File: src/rtl/pc_sequencer_if.sv
// Purpose: groups the pc_sequencer control inputs and fetch-address outputs into one bundle.
// Ports: master = pipeline/hazard side (drives stall/redirect/exc/eret/call/ret, reads PCs);
//        slave = pc_sequencer (consumes controls, drives pc_out/epc_out/adel_pulse/ras_count).
interface pc_sequencer_if #(
    parameter int ADDR_WIDTH = 32,
    parameter int RAS_DEPTH  = 4
);
    logic                        stall;
    logic                        redirect_valid;
    logic [ADDR_WIDTH-1:0]       redirect_target;
    logic                        exc_valid;
    logic [ADDR_WIDTH-1:0]       exc_pc;
    logic                        eret_valid;
    logic                        call_valid;
    logic [ADDR_WIDTH-1:0]       call_target;
    logic                        ret_valid;
    logic [ADDR_WIDTH-1:0]       pc_out;
    logic [ADDR_WIDTH-1:0]       epc_out;
    logic                        adel_pulse;
    logic [$clog2(RAS_DEPTH):0]  ras_count;

    modport master (
        output stall, redirect_valid, redirect_target, exc_valid, exc_pc,
               eret_valid, call_valid, call_target, ret_valid,
        input  pc_out, epc_out, adel_pulse, ras_count
    );

    modport slave (
        input  stall, redirect_valid, redirect_target, exc_valid, exc_pc,
               eret_valid, call_valid, call_target, ret_valid,
        output pc_out, epc_out, adel_pulse, ras_count
    );
endinterface

File: src/rtl/pc_sequencer.sv
// Purpose: IF-stage next-PC selection (exception, misaligned redirect, eret, redirect,
//          stall, call, return, sequential) with EPC register and optional return-address stack.
// Ports: clk, reset (async, active-high), bus (pc_sequencer_if.slave). All outputs registered,
//        1-cycle latency. Optional RAS enabled by defining PC_SEQUENCER_RAS_EN.
module pc_sequencer #(
    parameter int                    ADDR_WIDTH   = 32,
    parameter logic [ADDR_WIDTH-1:0] RESET_VECTOR = '0,
    parameter logic [31:0]           EXC_VECTOR   = 32'h0000_0180,
    parameter int                    RAS_DEPTH    = 4
) (
    input  logic           clk,
    input  logic           reset,
    pc_sequencer_if.slave  bus
);
    localparam int                    PTR_W    = $clog2(RAS_DEPTH);
    localparam int                    CNT_W    = PTR_W + 1;
    localparam logic [ADDR_WIDTH-1:0] EXC_ADDR = ADDR_WIDTH'(EXC_VECTOR);

    logic [ADDR_WIDTH-1:0] pc_q, pc_d;
    logic [ADDR_WIDTH-1:0] epc_q, epc_d;
    logic                  adel_q, adel_d;
    logic                  misaligned;

    assign misaligned = bus.redirect_valid && (bus.redirect_target[1:0] != 2'b00);

`ifdef PC_SEQUENCER_RAS_EN
    logic [ADDR_WIDTH-1:0] ras_q [RAS_DEPTH];
    logic [PTR_W-1:0]      ptr_q, ptr_d;   // next write slot; top of stack is ptr_q-1
    logic [CNT_W-1:0]      cnt_q, cnt_d;
    logic                  push, pop;
    logic [ADDR_WIDTH-1:0] push_val;
    logic [ADDR_WIDTH-1:0] ras_top;

    assign ras_top  = ras_q[ptr_q - PTR_W'(1)];
    // Return lands past the delay slot of the call.
    assign push_val = pc_q + ADDR_WIDTH'(8);
`endif

    always_comb begin
        pc_d   = pc_q;
        epc_d  = epc_q;
        adel_d = 1'b0;
`ifdef PC_SEQUENCER_RAS_EN
        push   = 1'b0;
        pop    = 1'b0;
`endif
        if (bus.exc_valid) begin
            pc_d  = EXC_ADDR;
            epc_d = bus.exc_pc;
        end else if (misaligned) begin
            // Address-error on fetch target: vector to handler, record the bad target.
            pc_d   = EXC_ADDR;
            epc_d  = bus.redirect_target;
            adel_d = 1'b1;
        end else if (bus.eret_valid) begin
            pc_d = epc_q;
        end else if (bus.redirect_valid) begin
            pc_d = bus.redirect_target;
        end else if (bus.stall) begin
            pc_d = pc_q;
        end else if (bus.call_valid) begin
            pc_d = bus.call_target;
`ifdef PC_SEQUENCER_RAS_EN
            push = 1'b1;
`endif
        end else if (bus.ret_valid) begin
`ifdef PC_SEQUENCER_RAS_EN
            if (cnt_q != '0) begin
                pc_d = ras_top;
                pop  = 1'b1;
            end else begin
                pc_d = pc_q + ADDR_WIDTH'(4);
            end
`else
            pc_d = pc_q + ADDR_WIDTH'(4);
`endif
        end else begin
            pc_d = pc_q + ADDR_WIDTH'(4);
        end
    end

    always_ff @(posedge clk or posedge reset) begin
        if (reset) begin
            pc_q   <= RESET_VECTOR;
            epc_q  <= '0;
            adel_q <= 1'b0;
        end else begin
            pc_q   <= pc_d;
            epc_q  <= epc_d;
            adel_q <= adel_d;
        end
    end

`ifdef PC_SEQUENCER_RAS_EN
    always_comb begin
        ptr_d = ptr_q;
        cnt_d = cnt_q;
        if (push) begin
            // Circular: a push when full overwrites the oldest entry.
            ptr_d = ptr_q + PTR_W'(1);
            cnt_d = (cnt_q == CNT_W'(RAS_DEPTH)) ? cnt_q : cnt_q + CNT_W'(1);
        end else if (pop) begin
            ptr_d = ptr_q - PTR_W'(1);
            cnt_d = cnt_q - CNT_W'(1);
        end
    end

    always_ff @(posedge clk or posedge reset) begin
        if (reset) begin
            ptr_q <= '0;
            cnt_q <= '0;
            for (int i = 0; i < RAS_DEPTH; i++) begin
                ras_q[i] <= '0;
            end
        end else begin
            ptr_q <= ptr_d;
            cnt_q <= cnt_d;
            if (push) begin
                ras_q[ptr_q] <= push_val;
            end
        end
    end

    assign bus.ras_count = cnt_q;
`else
    assign bus.ras_count = {CNT_W{1'b0}};
`endif

    assign bus.pc_out     = pc_q;
    assign bus.epc_out    = epc_q;
    assign bus.adel_pulse = adel_q;
endmodule
File: src/flat_wrapper.sv
// flat-port wrapper written by rule: the top's interface ports become plain ports
module pc_sequencer_flat 
#(
    parameter int                    ADDR_WIDTH   = 32,
    parameter logic [ADDR_WIDTH-1:0] RESET_VECTOR = '0,
    parameter logic [31:0]           EXC_VECTOR   = 32'h0000_0180,
    parameter int                    RAS_DEPTH    = 4
)
  (clk, reset, bus_stall, bus_redirect_valid, bus_redirect_target, bus_exc_valid, bus_exc_pc, bus_eret_valid, bus_call_valid, bus_call_target, bus_ret_valid, bus_pc_out, bus_epc_out, bus_adel_pulse, bus_ras_count);
  pc_sequencer_if #(.ADDR_WIDTH(ADDR_WIDTH), .RAS_DEPTH(RAS_DEPTH)) bus_i ();
  input  logic clk;
  input  logic reset;
  input wire logic [$bits(bus_i.stall)-1:0] bus_stall;
  input wire logic [$bits(bus_i.redirect_valid)-1:0] bus_redirect_valid;
  input wire logic [$bits(bus_i.redirect_target)-1:0] bus_redirect_target;
  input wire logic [$bits(bus_i.exc_valid)-1:0] bus_exc_valid;
  input wire logic [$bits(bus_i.exc_pc)-1:0] bus_exc_pc;
  input wire logic [$bits(bus_i.eret_valid)-1:0] bus_eret_valid;
  input wire logic [$bits(bus_i.call_valid)-1:0] bus_call_valid;
  input wire logic [$bits(bus_i.call_target)-1:0] bus_call_target;
  input wire logic [$bits(bus_i.ret_valid)-1:0] bus_ret_valid;
  output wire logic [$bits(bus_i.pc_out)-1:0] bus_pc_out;
  output wire logic [$bits(bus_i.epc_out)-1:0] bus_epc_out;
  output wire logic [$bits(bus_i.adel_pulse)-1:0] bus_adel_pulse;
  output wire logic [$bits(bus_i.ras_count)-1:0] bus_ras_count;
  assign bus_i.stall = bus_stall;
  assign bus_i.redirect_valid = bus_redirect_valid;
  assign bus_i.redirect_target = bus_redirect_target;
  assign bus_i.exc_valid = bus_exc_valid;
  assign bus_i.exc_pc = bus_exc_pc;
  assign bus_i.eret_valid = bus_eret_valid;
  assign bus_i.call_valid = bus_call_valid;
  assign bus_i.call_target = bus_call_target;
  assign bus_i.ret_valid = bus_ret_valid;
  assign bus_pc_out = bus_i.pc_out;
  assign bus_epc_out = bus_i.epc_out;
  assign bus_adel_pulse = bus_i.adel_pulse;
  assign bus_ras_count = bus_i.ras_count;
  pc_sequencer #(.ADDR_WIDTH(ADDR_WIDTH), .RESET_VECTOR(RESET_VECTOR), .EXC_VECTOR(EXC_VECTOR), .RAS_DEPTH(RAS_DEPTH)) u_core (.clk(clk), .reset(reset), .bus(bus_i));
endmodule
File: config.mk
export PLATFORM = asap7
export DESIGN_NAME = pc_sequencer_flat
export DESIGN_NICKNAME = d
export VERILOG_FILES = /design/src/rtl/pc_sequencer_if.sv /design/src/rtl/pc_sequencer.sv /design/src/flat_wrapper.sv
export SDC_FILE = /design/constraint.sdc
export NUM_CORES = 1
export LEC_CHECK = 0
export BUFFER_PORTS_ARGS = -buffer_cell BUFx2_ASAP7_75t_R
export CAP_MARGIN = 20
export CELL_PAD_IN_SITES_DETAIL_PLACEMENT = 2
export CELL_PAD_IN_SITES_GLOBAL_PLACEMENT = 2
export CORE_MARGIN = 2.5
export CORE_UTILIZATION = 36
export CORNER = BC
export CTS_BUF_LIST = BUFx8_ASAP7_75t_R
export CTS_CLUSTER_DIAMETER = 8
export CTS_CLUSTER_SIZE = 30
export DETAILED_ROUTE_END_ITERATION = 10
export PLACE_DENSITY = 0.89
export SYNTH_ARGS = -nofsm -noshare
export SYNTH_HDL_FRONTEND = slang
export SYNTH_SLANG_ARGS = --single-unit
File: constraint.sdc
# times in ps, capacitances in fF
create_clock -name clk -period 490 [get_ports clk]
set_clock_uncertainty 5 [all_clocks]
set_input_delay 49 -clock clk [delete_from_list [all_inputs] [get_ports clk]]
set_output_delay 49 -clock clk [all_outputs]
set_load 10 [all_outputs]
# Word-level counts from Yosys, hierarchy flattened
# Index checks and enable logic that the tools add are counted.
# word_totals
reg_bits,65
inputBits,104
output_inout_bits,68
elab_cells,18
# op_classes
add_sub_neg,1
eq_ne,1
muxes,10
reduce_logical,3
# ops
op,n
$mux W32,8
$add A32 B3 Y32 const B,1
$ne A5 B1 Y1 const B,1
$reduce_bool A2 Y1,2
$mux W1,2
$logic_and A1 B1 Y1,1

# Depth between registers and ports, before layout
# Gate-level depths: netlist of run 1.
# logic_depth
depth_word,7
ltp_mapped,7

# Worst setup path before layout of run 1
# No wires, ideal clock.
# synth_path
kind,flip-flop to flip-flop
startpoint,"register u_core.pc_q[7], in the netlist u_core.bus.pc_out[7]"
endpoint,"register u_core.pc_q[28], in the netlist u_core.bus.pc_out[28]"
setup_ps,6.0
t_arrival_ps,219.3
required_ps,479.0
path_slack_ps,259.7
path_stages_with_launch,8
path_buffers,2
path_cell_list,DFFASRHQNx1 OR4x1 BUFx3 OR4x1 BUFx3 OR4x1 AO32x1 AO32x1
# synth_via
elab_chain_cells,7
# synth_rtl
element,line,rtl
from (decl),pc_sequencer.sv:19,"logic [ADDR_WIDTH-1:0] pc_q, pc_d;"
from (signal assigned),pc_sequencer.sv:88,pc_q <= pc_d;
$add A32 B3 Y32,"pc_sequencer.sv:75, pc_sequencer.sv:78",
$mux W32,pc_sequencer.sv:61,end else if (bus.call_valid) begin
$mux W32,pc_sequencer.sv:59,end else if (bus.stall) begin
$mux W32,pc_sequencer.sv:57,end else if (bus.redirect_valid) begin
$mux W32,pc_sequencer.sv:55,end else if (bus.eret_valid) begin
$mux W32,pc_sequencer.sv:50,end else if (misaligned) begin
$mux W32,pc_sequencer.sv:47,if (bus.exc_valid) begin
# No other way between the ends. The select of a mux whose other input is x is not followed.
# A chain may end at the register's enable or synchronous reset.

# Worst setup path after layout of run 1
# layout_path
startpoint,input port bus_eret_valid
endpoint,"register u_core.pc_q[20], in the netlist u_core.bus.pc_out[20]"
# layout_via
elab_chain_cells,3
elab_cells_between_ends,4
classes_between,eq/ne: 1; mux: 3
# layout_rtl
element,line,rtl
from (decl),flat_wrapper.sv:18,input wire logic [$bits(bus_i.eret_valid)-1:0] bus_eret_valid;
$mux W32,pc_sequencer.sv:55,
$mux W32,pc_sequencer.sv:50,
$mux W32,pc_sequencer.sv:47,
# Several ways; a longest one is shown, not always the timed one.

==> key figures, run 1 <==
Final layout
  – Share of cells above drive strength 1: 43.6%
  – Fill count: 1137
  – Nets: 760
  – Area Overhead vs Synth: 27.5%
  – Commonest cells after routing, fill and taps aside: BUFx2, INVx1, DFFASRHQNx1, TIEHIx1, AO21x1
  – Commonest non-fill, non-tap cell in the layout: BUFx2
  – Diode count: 0

Clocking
  – Clk sink count: 65
  – Post_cts resized: 0
  – CTS Buf Count: 9
  – Clock Path Buffers: 2
  – CTS Root Cell: BUFx8
  – H-tree Lvls: 3
  – CTS tree: built
  – Clk slew on worst S/H paths: roughly 11 ps
  – Postcts setup bufs: 0
  – Clock Latency Late Sink: roughly 41 ps
  – Hold-fix buffers, CTS: 0

Floorplanning
  – Full die area: 332 µm²
  – Initial Util: a little under two fifths
  – Die span in y: 18.2 µm
  – Ports: roughly 170
  – CORE AREA: roughly 170 µm²
  – Die X: 18.2 µm
  – Row Count: 48

Synth
  – Number of distinct library cells after synthesis: 32
  – Syn Std Cell Area: ~63 µm²
  – Average size of a mapped cell: about 0.14 µm²
  – Yosys Warn Count: 1
  – Seq cells post-synth: 65
  – Synthesized instance count: 450
  – Seq/Total Area, Yosys: about two fifths

STA
  – Final Hold Violating Endpoints: 0
  – Tightest Pin Transition: 225 ps
  – Fin Setup TNS: 0 ps
  – Fmax achieved: roughly 3400 MHz
  – Worst relative slew slack: around 30%
  – Final worst path period share: around 60%
  – Fin crit period: just under 300 ps
  – Pins Over Slew Limit: 0
  – Final setup violation count: 0
  – RSZ-0062 raised after global routing: false

GRT
  – Global-route wire length before repair: about 3500 µm
  – Pin count of the biggest net entering global routing: 66
  – Aggregate global-route resource usage: under 10%
  – GRT overflow: 0
  – Vias in the first global route: around 5.8k

Flow run
  – Maxcap violations: 0

Detailed routing
  – Initial DRC count: around 220
  – M2 wire length: slightly below 800 µm
  – Via count: around 6k
  – Vias/cell: between 7 and 8
  – M4 routed WL: about 300 µm
  – Drt wl/cell: 3.18 µm
  – Final WL: 2410 µm
  – Detailed-routed wire length on M3: around 1100 µm
  – Final antenna-violating net count: 0
  – # DRC: 0
  – Pre-antenna DRT Iters: 4

Critical path
  – Crit path DAT: about 320 ps
  – Critical-path cell list: BUFx2 -> NOR2x1 -> AOI211x1 -> OA211x2 -> AO21x1 -> AO32x1
  – Worst Setup SP: bus_eret_valid
  – CP required: approximately 520 ps
  – Start of the worst register-to-register path: u_core.bus.pc_out[7]
  – Worst Path Max Fanout: 43
  – Critical Path End Type: flip-flop
  – Slowest cell on crit path: AOI211x1
  – Slowest stage delay, CP: around 81 ps
  – Crit start category: primary input
  – Worst Setup Path Type: in2reg

Min path
  – HP Class: in2reg
  – Worst hold start: bus_exc_pc[1]

Power and ir drop
  – Worst ir drop on vdd: approximately 1600 µV
  – Pwr dens: approximately 7200 nW/µm²
  – Leak pwr: 37.1 nW
  – Power Total: between 0.0005 and 0.0006 W

Placement
  – Port bufs: roughly 170
  – HPWL Detailed: ~1800 µm
  – RePlAce Congestion: 0.584

Run status
  – Status: finished clean
## metrics by stage
| stage | area [µm²] | hold WS [ps] | setup WS (ps) | util (%) | instances |
|---|---|---|---|---|---|
| after floorplan | 65.8 | 34.7 | 260 | - | 516 |
| after global placement | 78.0 | 36.2 | 163 | 45.7 | 741 |
| after detailed placement | 78.0 | 37.3 | 158 | 45.7 | 741 |
| after CTS | 80.1 | 16.0 | 200 | 46.9 | 756 |
| after global routing | 80.1 | 15.4 | 189 | 46.9 | 756 |
| final | 80.1 | 17.7 | 197 | 46.9 | 756 |
## final timing paths
check | endpoint | slack (ps) | cells after the start
max | u_core.bus.pc_out[20] | 197 | 6
max reg2reg | u_core.bus.pc_out[28] | 198 | 5
min reg2reg | u_core.bus.pc_out[23] | 38 | 1
min | u_core.bus.epc_out[1] | 18 | 2
min in group asynchronous | u_core.bus.adel_pulse | 53 | 2
max in group asynchronous | u_core.bus.epc_out[24] | 381 | 2
## layout make-up
| class | instances | area (µm²) | area share, % |
|---|---|---|---|
| clock buffer | 11 | 1.92 | 2.40 |
| sequential | 65 | 24.6 | 30.7 |
| tap | 96 | 2.80 | 3.49 |
| timing repair buffer | 168 | 12.3 | 15.3 |
| clock inverter | 4 | 0.248 | 0.309 |
| tie | 68 | 2.97 | 3.71 |
| inverter | 71 | 3.12 | 3.89 |
| multi-input combinational | 273 | 32.2 | 40.1 |
## power breakdown
group          switching (W)  internal [W]  leakage [nW]
Clock              0.0000788      0.000104          1.82
Sequential         0.0000138      0.000168          7.26
Combinational       0.000139     0.0000766          28.0
Total               0.000231      0.000349          37.1
## synth_stat cells
cell,instances,area (µm²)
OR3x1,12,1.05
AO21x1,33,2.89
OR4x1,15,1.53
DFFASRHQNx1,65,24.6
INVx1,71,3.11
BUFx3,2,0.175
AND3x1,9,0.787
OR2x2,12,1.05
OA211x2,9,1.05
AND4x1,5,0.510
TIELOx1,1,0.0437
OAI22x1,3,0.437
AO222x2,31,5.42
AO221x1,17,2.48
OA222x2,1,0.175
AND2x2,10,0.875
NAND2x1,16,1.40
OR5x1,4,0.467
OA21x2,24,2.45
OAI21x1,10,1.17
AO211x2,1,0.233
XNOR2x2,13,2.08
NOR3x1,1,0.160
AOI211x1,3,0.525
AOI221x1,2,0.408
AOI22x1,2,0.292
AO22x1,7,0.919
NOR2x1,6,0.525
AO32x1,22,2.57
OA22x2,5,0.729
TIEHIx1,1,0.0437
BUFx2,37,2.70
## routing by layer
layer	vias to the layer above	global-route usage [%]	part of all wire, %
M3	428	17.1	47
M5	4	4.68	8.3
M4	149	4.29	12
M1	2036	-	-
M7	-	0	0
M6	0	0	0
M2	3299	15.7	32
## worst max-delay path, delay by kind of cell
| kind | cells | cell delay, ps |
|---|---|---|
| buffers and inverters | 1 | 48 |
| AOI/OAI and AO/OA | 4 | 182 |
| and+or+nand+nor | 1 | 34 |
## state kept, by name, summed over array words and instances, names as in the netlist
| name | cells |
|---|---|
| u_core.bus.epc_out | 32 |
| u_core.bus.pc_out | 32 |
| u_core.bus.adel_pulse | 1 |
## kinds of logic after synthesis
logic type      after synthesis  synth area share (%)
compound gates              170                  34.6
xor+xnor                     13                  3.32
buf+inv                     110                  9.51
flops                        65                  39.2
other cells                   2                 0.139
simple gates                 90                  13.3
No activity file was read; power rests on OpenSTA's default activity.
==> inputs of run 2 (changes only) <==
--- a/config.mk
+++ b/config.mk
@@ -10,13 +10,13 @@
 export CELL_PAD_IN_SITES_DETAIL_PLACEMENT = 2
 export CELL_PAD_IN_SITES_GLOBAL_PLACEMENT = 2
 export CORE_MARGIN = 2.5
-export CORE_UTILIZATION = 36
+export CORE_UTILIZATION = 33
 export CORNER = BC
 export CTS_BUF_LIST = BUFx8_ASAP7_75t_R
 export CTS_CLUSTER_DIAMETER = 8
 export CTS_CLUSTER_SIZE = 30
 export DETAILED_ROUTE_END_ITERATION = 10
-export PLACE_DENSITY = 0.89
+export PLACE_DENSITY = 0.82
 export SYNTH_ARGS = -nofsm -noshare
 export SYNTH_HDL_FRONTEND = slang
 export SYNTH_SLANG_ARGS = --single-unit
==> constraint.sdc (replaced) <==
# times in ps, capacitances in fF
create_clock -name clk -period 300 [get_ports clk]
set_clock_uncertainty 5 [all_clocks]
set_input_delay 30 -clock clk [delete_from_list [all_inputs] [get_ports clk]]
set_output_delay 30 -clock clk [all_outputs]
set_load 10 [all_outputs]
==> run 2 against run 1 <==
Compared with the run above: critical path depth did not move; final cell count rose by 2.2%; first-iteration DRC count fell by 20%; wire length grew 2.8%; power grew 64%; count of clock-buffer cells in the layout unchanged; global-route usage down 0.23 points; design area increased by 1.5%; clock power grew 63%.
==> key figures, run 2 (synthesis results as in run 1) <==
Run status
  – Status: finished clean

Floorplanning
  – Ports: about 170
  – CORE AREA: approximately 190 µm²
  – Die span in y: between 15 and 20 µm
  – Initial Util: about a third
  – Die X: between 15 and 20 µm
  – Full die area: between 300 and 400 µm²
  – Row Count: 50

GRT
  – M4 Usage GRT: 4.04%
  – M2 Usage GRT: 15.3%
  – Aggregate global-route resource usage: slightly above 8%
  – Pin count of the biggest net entering global routing: 46
  – GRT M3 Usage: between 10% and 20%
  – GRT overflow: 0
  – Vias in the first global route: about 5.8k
  – Gr busiest metal: M3
  – Global-route wire length before repair: between 3000 and 4000 µm

STA
  – Tightest Pin Transition: between 100 and 150 ps
  – Final worst path period share: 84.3%
  – Pins Over Slew Limit: 0
  – Worst relative slew slack: 60.7%
  – RSZ-0062 raised after global routing: false
  – Fmax achieved: approximately 4000 MHz
  – Fin crit period: roughly 250 ps
  – Final Hold Violating Endpoints: 0
  – Fin Setup TNS: 0 ps
  – Final setup violation count: 0

Final layout
  – Diode count: 0
  – Commonest cells after routing, fill and taps aside: BUFx2, INVx1, DFFASRHQNx1, TIEHIx1, AO21x1
  – Nets: slightly below 800
  – Commonest non-fill, non-tap cell in the layout: BUFx2
  – Share of cells above drive strength 1: 44.6%
  – Fill count: 1222
  – Final non-filler cell total: 773
  – Area Overhead vs Synth: 29.4%

Clocking
  – CTS Buf Count: 9
  – Clock Latency Late Sink: 41 ps
  – H-tree Lvls: 3
  – CTS tree: built
  – CTS Root Cell: BUFx8
  – Clk slew on worst S/H paths: 12 ps
  – Clk sink count: 65
  – Clock Path Buffers: 2

Flow run
  – Maxcap violations: 0

Detailed routing
  – M2 wire length: 790 µm
  – Drt wl/cell: roughly 3.2 µm
  – Via count: 5938
  – Detailed-routed wire length on M3: between 1000 and 1500 µm
  – Vias/cell: 7.68
  – Pre-antenna DRT Iters: 4
  – M4 routed WL: 284 µm
  – Initial DRC count: between 150 and 200
  – Final WL: between 2000 and 2500 µm
  – # DRC: 0
  – Final antenna-violating net count: 0

Placement
  – Cell total after placement: roughly 750
  – HPWL Detailed: roughly 1900 µm
  – RePlAce Congestion: 0.554
  – Port bufs: roughly 170

Min path
  – HP Class: in2reg
  – WHS Path Cells: 2

Critical path
  – Crit start category: flip-flop
  – Critical Path End Type: flip-flop
  – CP required: 330 ps
  – Crit path DAT: about 280 ps
  – Worst reg2reg path depth: 6
  – Worst Path Max Fanout: 20
  – Worst Setup Path Type: reg2reg

Power and ir drop
  – Worst ir drop on vdd: roughly 2700 µV
  – Pwr dens: 11700 nW/µm²
  – Leak pwr: 38.0 nW
  – Power Total: ~0.00095 W
run 2: cell count changes in the layout (fill, tap and decap cells not counted):
cell / delta
BUFx3: +8
INVx4: -1
INVx3: +1
BUFx6f: +1
BUFx2: +3
INVx1: +1
run 2: worst paths after layout:
check | startpoint | to | slack, ps
max reg2reg | u_core.bus.pc_out[9] | u_core.bus.pc_out[28] | 47
min | bus_exc_pc[2] | u_core.bus.epc_out[2] | 2
min in group asynchronous | reset | u_core.bus.epc_out[4] | 9
min reg2reg | u_core.bus.pc_out[23] | u_core.bus.pc_out[23] | 40
max in group asynchronous | reset | u_core.bus.pc_out[28] | 211
max | u_core.bus.pc_out[9] | u_core.bus.pc_out[28] | 47
run 2: metrics by stage:
step	hold WS (ps)	area (µm²)	worst slack, ps	util, %
CTS	1.01	81.4	51.6	43.9
detailed placement	37.6	78.9	42.6	42.6
floorplan	29.4	65.8	69.7	-
global route	0.786	81.4	42.6	43.9
global placement	36.6	78.9	47.6	42.6
finish	2.41	81.4	47.0	43.9
run 2: timing repair:
item / 4_1_cts / 5_1_grt
hold endpoints to repair: 19 / 0
hold buffers: 3 / 0
setup buffers: 0 / 0
resized for setup: 0 / 0
run 2: report_power, final:
part / leakage (nW) / switching (W) / total, W / internal, W
registers: 7.26 / 0.0000229 / 0.000297 / 0.000274
clock network: 1.82 / 0.000127 / 0.000298 / 0.000170
logic: 29.0 / 0.000228 / 0.000355 / 0.000127
total: 38.0 / 0.000378 / 0.000950 / 0.000572
run 2: worst max-delay path: stages (launching register included):
cell,delay (ps)
DFFASRHQNx1,59
OR5x1,40
OR4x1,28
BUFx3,25
OR4x1,39
AO32x1,22
AO32x1,22
run 2: final cells by class:
class                   count  area [µm²]  area share [%]
multi-input cells         273        32.2            39.6
flip-flops and latches     65        24.6            30.3
repair buffers            180        13.3            16.4
inverters                  71        3.12            3.84
tie cells                  68        2.97            3.66
well taps                 100        2.92            3.58
clock buffers              11        1.92            2.37
clock inverters             5       0.277           0.341
run 2: per-layer routing:
layer / vias up / part of all wire [%]
M2: 3341 / 32
M6: 0 / 0
M4: 134 / 11
M5: 0 / 8.6
M1: 2061 / -
M3: 402 / 48
M7: - / 0
